`config.mk`:
```
export PLATFORM = asap7
export DESIGN_NAME = adder_stage1_pipe_flat
export DESIGN_NICKNAME = d
export VERILOG_FILES = /design/src/rtl/adder_stage1_pipe_pkg.sv /design/src/rtl/adder_stage1_pipe_if.sv /design/src/rtl/adder_stage1_pipe_gp_bit_cell.sv /design/src/rtl/adder_stage1_pipe.sv /design/src/flat_wrapper.sv
export SDC_FILE = /design/constraint.sdc
export NUM_CORES = 1
export LEC_CHECK = 0
export ABC_AREA = 1
export BUFFER_PORTS_ARGS = -buffer_cell BUFx3_ASAP7_75t_R
export CORE_ASPECT_RATIO = 1.25
export CORE_MARGIN = 1
export CORE_UTILIZATION = 25
export CORNER = BC
export CTS_CLUSTER_DIAMETER = 10
export CTS_CLUSTER_SIZE = 30
export DETAILED_ROUTE_END_ITERATION = 7
export SLEW_MARGIN = 20
export SYNTH_ARGS = -nofsm -noshare
export SYNTH_HDL_FRONTEND = slang
export SYNTH_SLANG_ARGS = --single-unit
```
`constraint.sdc`:
```
# times in ps, capacitances in fF
create_clock -name clk -period 300 [get_ports clk]
set_clock_uncertainty 15 [all_clocks]
set_input_delay 45 -clock clk [delete_from_list [all_inputs] [get_ports clk]]
set_output_delay 45 -clock clk [all_outputs]
set_load 1 [all_outputs]
```
`src/rtl/adder_stage1_pipe_pkg.sv`:
```
// Shared constants and helpers for the prefix-adder operand-capture stage.
package adder_stage1_pipe_pkg;

  localparam int LEN_DATA  = 32;
  localparam int DEF_TAG_W = 4;

  // Subtraction is A + ~B + 1, so the subtract flag toggles the incoming carry.
  function automatic logic fold_carry(input logic cin, input logic sub);
    return cin ^ sub;
  endfunction

endpackage

```
`src/rtl/adder_stage1_pipe_if.sv`:
```
// Upstream operand handshake and downstream g/p/h result bus of stage 1.
interface adder_stage1_pipe_if
  import adder_stage1_pipe_pkg::*;
#(
  parameter int DATA_W = LEN_DATA,
  parameter int TAG_W  = DEF_TAG_W
);

  logic              in_valid;
  logic              in_ready;
  logic [DATA_W-1:0] in_a;
  logic [DATA_W-1:0] in_b;
  logic              in_sub;
  logic              in_cin;
  logic [TAG_W-1:0]  in_tag;

  logic              out_valid;
  logic              out_ready;
  logic [DATA_W-1:0] generate_out;
  logic [DATA_W-1:0] propogate_out;
  logic [DATA_W-1:0] halfsum_out;
  logic              cin_out;
  logic [TAG_W-1:0]  tag_out;

  modport master (
    output in_valid, in_a, in_b, in_sub, in_cin, in_tag, out_ready,
    input  in_ready, out_valid, generate_out, propogate_out, halfsum_out,
           cin_out, tag_out
  );

  modport slave (
    input  in_valid, in_a, in_b, in_sub, in_cin, in_tag, out_ready,
    output in_ready, out_valid, generate_out, propogate_out, halfsum_out,
           cin_out, tag_out
  );

endinterface

```
`src/rtl/adder_stage1_pipe_gp_bit_cell.sv`:
```
// One bit of generate/propagate/half-sum; bit 0 folds the carry-in into g.
module adder_stage1_pipe_gp_bit_cell #(
  parameter bit CARRY_FOLD = 1'b0
) (
  input  logic a,
  input  logic b,
  input  logic sub,
  input  logic cin,
  output logic g,
  output logic p,
  output logic h
);

  logic b_eff;

  assign b_eff = b ^ sub;
  assign h     = a ^ b_eff;
  assign p     = h;
  assign g     = (a & b_eff) | (CARRY_FOLD ? (h & cin) : 1'b0);

endmodule

```
`src/rtl/adder_stage1_pipe.sv`:
```
// Stage 1 of the prefix adder: forms g/p/h from the operands and holds them
// in a two-entry skid buffer so in_ready never waits on out_ready.
module adder_stage1_pipe
  import adder_stage1_pipe_pkg::*;
#(
  parameter int DATA_W = LEN_DATA,
  parameter int TAG_W  = DEF_TAG_W
) (
  input  logic                 clk,
  input  logic                 rst,
  adder_stage1_pipe_if.slave   bus
);

  typedef struct packed {
    logic [DATA_W-1:0] g;
    logic [DATA_W-1:0] p;
    logic [DATA_W-1:0] h;
    logic              c0;
    logic [TAG_W-1:0]  tag;
  } entry_t;

  logic              c0;
  logic [DATA_W-1:0] g_w;
  logic [DATA_W-1:0] p_w;
  logic [DATA_W-1:0] h_w;
  entry_t            entry_new;

  assign c0 = fold_carry(bus.in_cin, bus.in_sub);

  for (genvar i = 0; i < DATA_W; i++) begin : g_cell
    adder_stage1_pipe_gp_bit_cell #(
      .CARRY_FOLD (i == 0)
    ) u_cell (
      .a   (bus.in_a[i]),
      .b   (bus.in_b[i]),
      .sub (bus.in_sub),
      .cin (c0),
      .g   (g_w[i]),
      .p   (p_w[i]),
      .h   (h_w[i])
    );
  end

  assign entry_new = '{g: g_w, p: p_w, h: h_w, c0: c0, tag: bus.in_tag};

  entry_t main_q, skid_q;
  logic   main_valid_q, skid_valid_q;
  logic   main_valid_d, skid_valid_d;
  logic   main_ld, skid_ld, main_from_skid;
  logic   in_ready, accept, xfer;

  // Ready comes straight from a flop, so out_ready has no path to in_ready.
  assign in_ready = ~skid_valid_q;
  assign accept   = bus.in_valid & in_ready;
  assign xfer     = main_valid_q & bus.out_ready;

  // NOTE: every always_comb output gets a default first, so no path infers a latch.
  always_comb begin
    main_ld        = 1'b0;
    skid_ld        = 1'b0;
    main_from_skid = 1'b0;
    main_valid_d   = main_valid_q;
    skid_valid_d   = skid_valid_q;
    if (xfer) begin
      if (skid_valid_q) begin
        main_ld        = 1'b1;
        main_from_skid = 1'b1;
        skid_valid_d   = 1'b0;
      end else if (accept) begin
        main_ld = 1'b1;
      end else begin
        main_valid_d = 1'b0;
      end
    end else if (accept) begin
      if (main_valid_q) begin
        skid_ld      = 1'b1;
        skid_valid_d = 1'b1;
      end else begin
        main_ld      = 1'b1;
        main_valid_d = 1'b1;
      end
    end
  end

  // NOTE: the data registers are reset too, so the outputs read 0 after reset, not stale data.
  always_ff @(posedge clk or posedge rst) begin
    if (rst) begin
      main_valid_q <= 1'b0;
      skid_valid_q <= 1'b0;
      main_q       <= '0;
      skid_q       <= '0;
    end else begin
      // NOTE: non-blocking here so the skid->main move reads skid_q from before this edge.
      main_valid_q <= main_valid_d;
      skid_valid_q <= skid_valid_d;
      if (main_ld) main_q <= main_from_skid ? skid_q : entry_new;
      if (skid_ld) skid_q <= entry_new;
    end
  end

  assign bus.in_ready      = in_ready;
  assign bus.out_valid     = main_valid_q;
  assign bus.generate_out  = main_q.g;
  assign bus.propogate_out = main_q.p;
  assign bus.halfsum_out   = main_q.h;
  assign bus.cin_out       = main_q.c0;
  assign bus.tag_out       = main_q.tag;

endmodule

```
`src/flat_wrapper.sv`:
```
// flat-port wrapper written by rule: the top's interface ports become plain ports
module adder_stage1_pipe_flat import adder_stage1_pipe_pkg::*;
#(
  parameter int DATA_W = LEN_DATA,
  parameter int TAG_W  = DEF_TAG_W
)
  (clk, rst, bus_in_valid, bus_in_a, bus_in_b, bus_in_sub, bus_in_cin, bus_in_tag, bus_out_ready, bus_in_ready, bus_out_valid, bus_generate_out, bus_propogate_out, bus_halfsum_out, bus_cin_out, bus_tag_out);
  adder_stage1_pipe_if #(.DATA_W(DATA_W), .TAG_W(TAG_W)) bus_i ();
  input  logic clk;
  input  logic rst;
  input wire logic [$bits(bus_i.in_valid)-1:0] bus_in_valid;
  input wire logic [$bits(bus_i.in_a)-1:0] bus_in_a;
  input wire logic [$bits(bus_i.in_b)-1:0] bus_in_b;
  input wire logic [$bits(bus_i.in_sub)-1:0] bus_in_sub;
  input wire logic [$bits(bus_i.in_cin)-1:0] bus_in_cin;
  input wire logic [$bits(bus_i.in_tag)-1:0] bus_in_tag;
  input wire logic [$bits(bus_i.out_ready)-1:0] bus_out_ready;
  output wire logic [$bits(bus_i.in_ready)-1:0] bus_in_ready;
  output wire logic [$bits(bus_i.out_valid)-1:0] bus_out_valid;
  output wire logic [$bits(bus_i.generate_out)-1:0] bus_generate_out;
  output wire logic [$bits(bus_i.propogate_out)-1:0] bus_propogate_out;
  output wire logic [$bits(bus_i.halfsum_out)-1:0] bus_halfsum_out;
  output wire logic [$bits(bus_i.cin_out)-1:0] bus_cin_out;
  output wire logic [$bits(bus_i.tag_out)-1:0] bus_tag_out;
  assign bus_i.in_valid = bus_in_valid;
  assign bus_i.in_a = bus_in_a;
  assign bus_i.in_b = bus_in_b;
  assign bus_i.in_sub = bus_in_sub;
  assign bus_i.in_cin = bus_in_cin;
  assign bus_i.in_tag = bus_in_tag;
  assign bus_i.out_ready = bus_out_ready;
  assign bus_in_ready = bus_i.in_ready;
  assign bus_out_valid = bus_i.out_valid;
  assign bus_generate_out = bus_i.generate_out;
  assign bus_propogate_out = bus_i.propogate_out;
  assign bus_halfsum_out = bus_i.halfsum_out;
  assign bus_cin_out = bus_i.cin_out;
  assign bus_tag_out = bus_i.tag_out;
  adder_stage1_pipe #(.DATA_W(DATA_W), .TAG_W(TAG_W)) u_core (.clk(clk), .rst(rst), .bus(bus_i));
endmodule
```
==> results.json, run 1 <==
{
  "vias": 8335,
  "layout.cells.non_filler": 1415,
  "hold_path.class": "input pin to async pin",
  "drcViolationCount": 0,
  "power_frac_seq": 0.315,
  "p_clk_frac": 0.213,
  "cp_data_arrival_time_ps": 272,
  "final_antenna_net_count": 0,
  "clock_sinks": 140,
  "dr_wl_m3_um": 1340,
  "max_freq_mhz": 4090,
  "ys_seq_elements": 140,
  "status": "completed",
  "nets": 1294,
  "ir_drop_mv": 5.96,
  "crit_type": "register to register",
  "dpl-instance-area_um2": 145,
  "start_util": 0.252,
  "hpwl_um": 1930,
  "maxUsedRoutingLayer": "M5",
  "yosys-top-cells-count": "140 x DFFASRHQNx1, 140 x INVx1, 135 x OAI21x1, 100 x NAND2x1, 96 x AOI21x1",
  "maxCapViolations": 0,
  "dieArea_um2": 583,
  "fillerInstances": 2266,
  "routed_wl_um": 2660,
  "die_h_um": 26.7,
  "internal_power_mw": 2.61,
  "drt_iter0_drc": 121,
  "synth.distinct_cells": 25,
  "rsz0062_at_grt": "false",
  "hold_viol": 0,
  "dieWidth_um": 21.8,
  "final_area_um2": 155,
  "yosysWarnings": 1,
  "grt_max_degree": 35,
  "critPathCaptureType": "register",
  "cp-start-kind": "register",
  "m2_length_um": 1070,
  "setup_violations": 0,
  "core_um2": 486,
  "tns_ps": 0,
  "cts_root_buf": "BUFx8",
  "yosys-top-cells-area": "DFFASRHQNx1 43%, OAI21x1 13%, AOI21x1 9.1%",
  "rows": 91,
  "tightest_slew_ps": 104,
  "drt_pass1_iterations": 3,
  "leakage_nw": 79.2,
  "antenna_cells": 0,
  "crit_fanout": 26,
  "grt_pass1_vias": 8227,
  "synthFlopType": "DFFASRHQNx1",
  "syn_area_um2": 122,
  "dr_wl_m4_um": 166,
  "grt_overflow_total": 0,
  "required_ps": 328,
  "synth_top_area_cell": "DFFASRHQNx1",
  "period_minus_slack_ps": 245,
  "ys_seq_area_frac": 0.433,
  "p_total_mw": 4.27,
  "avgSynthCellArea_um2": 0.138,
  "routed_via_density": 5.89,
  "slew_violations": 0,
  "cts_tree": "built",
  "power_switching_mw": 1.65,
  "timing.final.crit_share": 0.816,
  "post_cts.repair.setup_buffers": 0,
  "clk_pin_slew_ps": 11,
  "gp_congestion": 0.528,
  "slew_headroom": 0.676,
  "power_density_nw_per_um2": 27500,
  "ios": 177,
  "pwr-share-comb": 0.472,
  "clockBufferDepth": 2,
  "drive_gt1_frac": 0.318,
  "worstSkewPairLatency_ps": 61,
  "wl_per_cell_um": 1.88,
  "synth_cells": 887,
  "htreeDepth": 4,
  "synth_top_area_share": 0.433,
  "post-place-cells": 1336,
  "gr-usage-all-layers": 0.0581,
  "synth-async-reset-ratio": 1.00,
  "grt_pass1_wl_um": 4290,
  "area_growth_pct": 26.8,
  "switching_share": 0.387,
  "cts_buffers": 17,
  "place.port_buffers": 176
}
==> registers in the layout, summed over array words and instances (netlist names) <==
| register | count |
|---|---|
| u_core.bus.cin_out | 1 |
| u_core.bus.generate_out | 32 |
| u_core.bus.out_valid | 1 |
| u_core.bus.propogate_out | 32 |
| u_core.bus.tag_out | 4 |
| u_core.skid_q | 69 |
| u_core.skid_valid_q | 1 |
==> placed cells by master (no fill, tap or decap) <==
cell	instances
OR2x2	31
BUFx2	48
OA21x2	1
INVx3	7
XOR2x2	32
AOI21x1	96
NAND2x1	99
AND2x2	32
BUFx16f	16
NAND2x2	1
NOR3x1	1
NOR2x2	1
AND2x4	1
BUFx8	2
DFFASRHQNx1	140
BUFx6f	15
INVx4	6
XNOR2x2	2
TIEHIx1	140
BUFx3	193
AO21x1	41
INVx1	139
OAI21x1	135
NOR2x1	49
INVx5	3
AND3x2	1
OR3x1	1
==> logic make-up after synthesis <==
kind of cell / synth area share
AO/OA/AOI/OAI: 0.250
XOR/XNOR: 0.0445
buffers and inverters: 0.115
flip-flops: 0.433
other: 0.000357
AND/OR/NAND/NOR: 0.157
==> area by class of cell <==
cell class	instances	area (um^2)	area share
Multi-Input combinational cell	524	55.3	0.356
Sequential cell	140	53.1	0.342
Timing Repair Buffer	255	22.5	0.145
Inverter	142	6.31	0.0406
Tie cell	140	6.12	0.0394
Clock buffer	19	5.55	0.0358
Tap cell	182	5.31	0.0342
Clock inverter	13	1.11	0.00713
==> routing by layer <==
metal,up-vias,global-route usage
M3,333,0.119
M7,-,0
M5,0,0.0192
M1,3251,-
M6,0,0
M4,98,0.0187
M2,4653,0.127
==> metrics by stage <==
step | utilization | hold slack (ps) | worst slack, ps
6_report | 0.320 | 5.46 | 55.3
5_1_grt | 0.320 | 3.62 | 45.0
2_1_floorplan | - | 21.9 | 111
4_1_cts | 0.320 | 0.102 | 55.2
3_3_place_gp | 0.299 | 23.8 | 66.8
3_5_place_dp | 0.299 | 23.9 | 63.3
==> worst paths after layout <==
check | startpoint | to | slack (ps) | cells past startpoint
max | u_core.skid_valid_q | u_core.skid_q[63] | 55 | 6
min | rst | u_core.bus.generate_out[29] | 5 | 4
max reg2reg | u_core.skid_valid_q | u_core.skid_q[63] | 55 | 6
min reg2reg | u_core.skid_q[69] | u_core.skid_q[69] | 24 | 1
max in group asynchronous | rst | u_core.bus.generate_out[24] | 184 | 5
min in group clk | bus_in_a[15] | u_core.skid_q[52] | 6 | 5
==> power by group through the flow <==
stage	clock [mW]	combinational [mW]	sequential (mW)
6_report	0.909	2.01	1.34
5_1_grt	0.952	2.14	1.36
4_1_cts	0.929	2.05	1.35
3_5_place_dp	0	2.03	1.36
3_3_place_gp	0	2.01	1.36
2_1_floorplan	0	1.60	1.35
==> critical path: stages (launching register included) <==
cell and delay [ps]:
DFFASRHQNx1 54, AND2x2 26, AND2x4 23, INVx3 35, BUFx3 34, AOI21x1 11
AOI21x1 11
==> what timing repair did <==
| item | 4_1_cts | 5_1_grt |
|---|---|---|
| gates resized for setup | 0 | 0 |
| hold endpoints to repair | 111 | 0 |
| hold buffers | 47 | 0 |
Note: power is estimated with default switching activity, not from simulation.
==> inputs of run 2 (changes only) <==
--- a/config.mk
+++ b/config.mk
@@ -5,7 +5,7 @@
 export SDC_FILE = /design/constraint.sdc
 export NUM_CORES = 1
 export LEC_CHECK = 0
-export ABC_AREA = 1
+export ABC_AREA = 0
 export BUFFER_PORTS_ARGS = -buffer_cell BUFx3_ASAP7_75t_R
 export CORE_ASPECT_RATIO = 1.25
 export CORE_MARGIN = 1
==> constraint.sdc (replaced) <==
# times in ps, capacitances in fF
create_clock -name clk -period 240 [get_ports clk]
set_clock_uncertainty 15 [all_clocks]
set_input_delay 36 -clock clk [delete_from_list [all_inputs] [get_ports clk]]
set_output_delay 36 -clock clk [all_outputs]
set_load 1 [all_outputs]
==> run 2 against run 1 <==
Net effect:
- register-to-register slack got worse by 39 ps
- routed wire length decreased by 1.8%
- hold slack got worse by 4.4 ps
- combinational power increased by 29%
- global-route usage increased by 0.26 points
- first-iteration DRC count increased by 21%
- sequential share of layout area increased by 1.6 points
- via count decreased by 7.0%
- fmax increased by 9.6%
- cell count decreased by 9.8%
- critical endpoint is now u_core.bus.propogate_out[6]
==> results.json, run 2 <==
{
  "dpl-instance-area_um2": 136,
  "ys_seq_area_frac": 0.469,
  "grt_max_degree": 45,
  "p_clk_frac": 0.209,
  "core_um2": 445,
  "yosys-top-cells-count": "140 x DFFASRHQNx1, 102 x OA21x2, 78 x INVx1, 68 x AND2x2, 65 x NAND2x1",
  "timing.final.crit_share": 0.930,
  "timing.final.ws_setup_ps": 16.8,
  "cp-start-kind": "register",
  "place.port_buffers": 176,
  "start_util": 0.254,
  "post-place-cells": 1173,
  "rsz0062_at_grt": "false",
  "final_area_um2": 148,
  "routed_via_density": 6.07,
  "yosysWarnings": 1,
  "synth.distinct_cells": 31,
  "cts_root_buf": "BUFx8",
  "hold_viol": 0,
  "gp_congestion": 0.542,
  "regMostFlops": "u_core.skid_q",
  "rows": 87,
  "switching_share": 0.330,
  "drcViolationCount": 0,
  "maxCapViolations": 0,
  "fin_hold_ws_ps": 1.03,
  "drt_iter0_drc": 147,
  "pwr-share-comb": 0.454,
  "synth.most_common_cell": "DFFASRHQNx1",
  "final_common_cell": "BUFx3",
  "power_density_nw_per_um2": 38600,
  "dieArea_um2": 542,
  "dieWidth_um": 21.0,
  "whs_endpoint": "u_core.skid_q[88]",
  "grt_overflow_total": 0,
  "synth_top_area_share": 0.469,
  "dr_wl_m4_um": 200,
  "critPathCaptureType": "register",
  "r2r_end": "u_core.bus.propogate_out[6]",
  "crit_fanout": 25,
  "cts.repair.resized": 0,
  "leakage_nw": 82.0,
  "routed_wl_um": 2610,
  "worst_r2r_path_depth": 6,
  "yosys-top-cells-area": "DFFASRHQNx1 47%, OA21x2 9.2%, XOR2x2 8.9%",
  "dp_slack_ps": 27.2,
  "max_freq_mhz": 4480,
  "fillerInstances": 2088,
  "final_antenna_net_count": 0,
  "die_h_um": 25.8,
  "worstSkewPairLatency_ps": 63,
  "drive_gt1_frac": 0.539,
  "largest_reg_flops": 69,
  "clockBufferDepth": 2,
  "reg2reg_setup_slack_ps": 17,
  "synthFlopType": "DFFASRHQNx1",
  "wl_per_cell_um": 2.04,
  "nets": 1164,
  "ir_drop_mv": 10.0,
  "hpwl_um": 1940,
  "hold_path.class": "input pin to register",
  "synth-async-reset-ratio": 1.00,
  "gr-usage-all-layers": 0.0606,
  "ios": 177,
  "synth_top_area_cell": "DFFASRHQNx1",
  "cts_tree": "built",
  "required_ps": 268,
  "vias": 7751,
  "cts_buffers": 17,
  "m2_length_um": 948,
  "clock_sinks": 140,
  "synth_cells": 730,
  "setup_violations": 0,
  "hold_depth": 4,
  "final_cell_mix": "198 x BUFx3, 140 x DFFASRHQNx1, 140 x TIEHIx1",
  "status": "completed",
  "layout.cells.non_filler": 1277,
  "period_minus_slack_ps": 223,
  "internal_power_mw": 3.84,
  "maxUsedRoutingLayer": "M5",
  "drt_pass1_iterations": 3,
  "dr_wl_m3_um": 1340,
  "slew_headroom": 0.633,
  "area_growth_pct": 31.0,
  "tightest_slew_ps": 117,
  "grt_pass1_vias": 7524,
  "avgSynthCellArea_um2": 0.155,
  "r2r_start": "u_core.skid_valid_q",
  "tns_ps": 0,
  "slew_violations": 0,
  "grt_pass1_wl_um": 4050,
  "power_switching_mw": 1.89,
  "htreeDepth": 4,
  "multi_input_area_um2": 49.0,
  "seq_area_um2": 53.1,
  "clk_pin_slew_ps": 10,
  "worstHoldStart": "bus_in_a[19]",
  "crit_type": "register to register",
  "antenna_cells": 0,
  "syn_area_um2": 113,
  "power_frac_seq": 0.337,
  "ys_seq_elements": 140,
  "cp_data_arrival_time_ps": 251
}
## run 2: critical path, cell delays in order, from the launching register on
cell	delay, ps
DFFASRHQNx1	48
BUFx3	22
OR2x2	19
AO21x2	19
BUFx6f	23
AOI22x1	19
OA21x2	18
## run 2: metrics by stage
step | total power [mW] | utilization
final | 5.72 | 0.333
after global routing | 5.94 | 0.333
after CTS | 5.77 | 0.332
after detailed placement | 4.55 | 0.305
after global placement | 4.53 | 0.305
after floorplan | 3.94 | -
## run 2: how the worst max path moves through the flow
stage / start / to / slack [ps] / cells past startpoint
6_report: u_core.skid_valid_q / u_core.bus.propogate_out[6] / 17 / 6
3_5_place_dp: u_core.bus.out_valid / u_core.skid_q[73] / 27 / 4
2_1_floorplan: u_core.skid_valid_q / u_core.skid_q[100] / 41 / 6
5_1_grt: u_core.bus.out_valid / u_core.skid_q[73] / 9 / 4
4_1_cts: u_core.bus.out_valid / u_core.skid_q[96] / 25 / 4
3_3_place_gp: u_core.bus.out_valid / u_core.skid_q[73] / 29 / 4
## run 2: power groups by stage
stage | registers, mW | clock network (mW) | logic (mW)
after floorplan | 1.91 | 0 | 2.03
after detailed placement | 1.95 | 0 | 2.59
after global routing | 1.95 | 1.24 | 2.74
after global placement | 1.95 | 0 | 2.58
after CTS | 1.93 | 1.21 | 2.63
final | 1.93 | 1.20 | 2.60
## run 2: kinds of logic after synthesis
logic type,after synthesis,share of synthesized area
adder cells (fa/ha/maj),2,0.00232
other,1,0.000386
AO/OA/AOI/OAI,213,0.220
flip-flops,140,0.469
buffers and inverters,158,0.0984
XOR/XNOR,65,0.0921
AND/OR/NAND/NOR,151,0.118
## run 2: repair_timing
item,CTS,global route
endpoints found under the hold margin,145,10
hold buffers,63,9
setup buffers,0,0
## run 2: metal layers
metal / global-route usage / up-vias
M3: 0.125 / 381
M5: 0.0243 / 0
M1: - / 2916
M6: 0 / 0
M2: 0.125 / 4329
M4: 0.0215 / 125
M7: 0 / -
## run 2: cell type report
| class | count | area share |
|---|---|---|
| Inverter | 80 | 0.0241 |
| Timing Repair Buffer | 280 | 0.164 |
| Tie cell | 140 | 0.0413 |
| Multi-Input combinational cell | 431 | 0.331 |
| Sequential cell | 140 | 0.358 |
| Clock buffer | 21 | 0.0413 |
| Clock inverter | 11 | 0.00659 |
| Tap cell | 174 | 0.0342 |
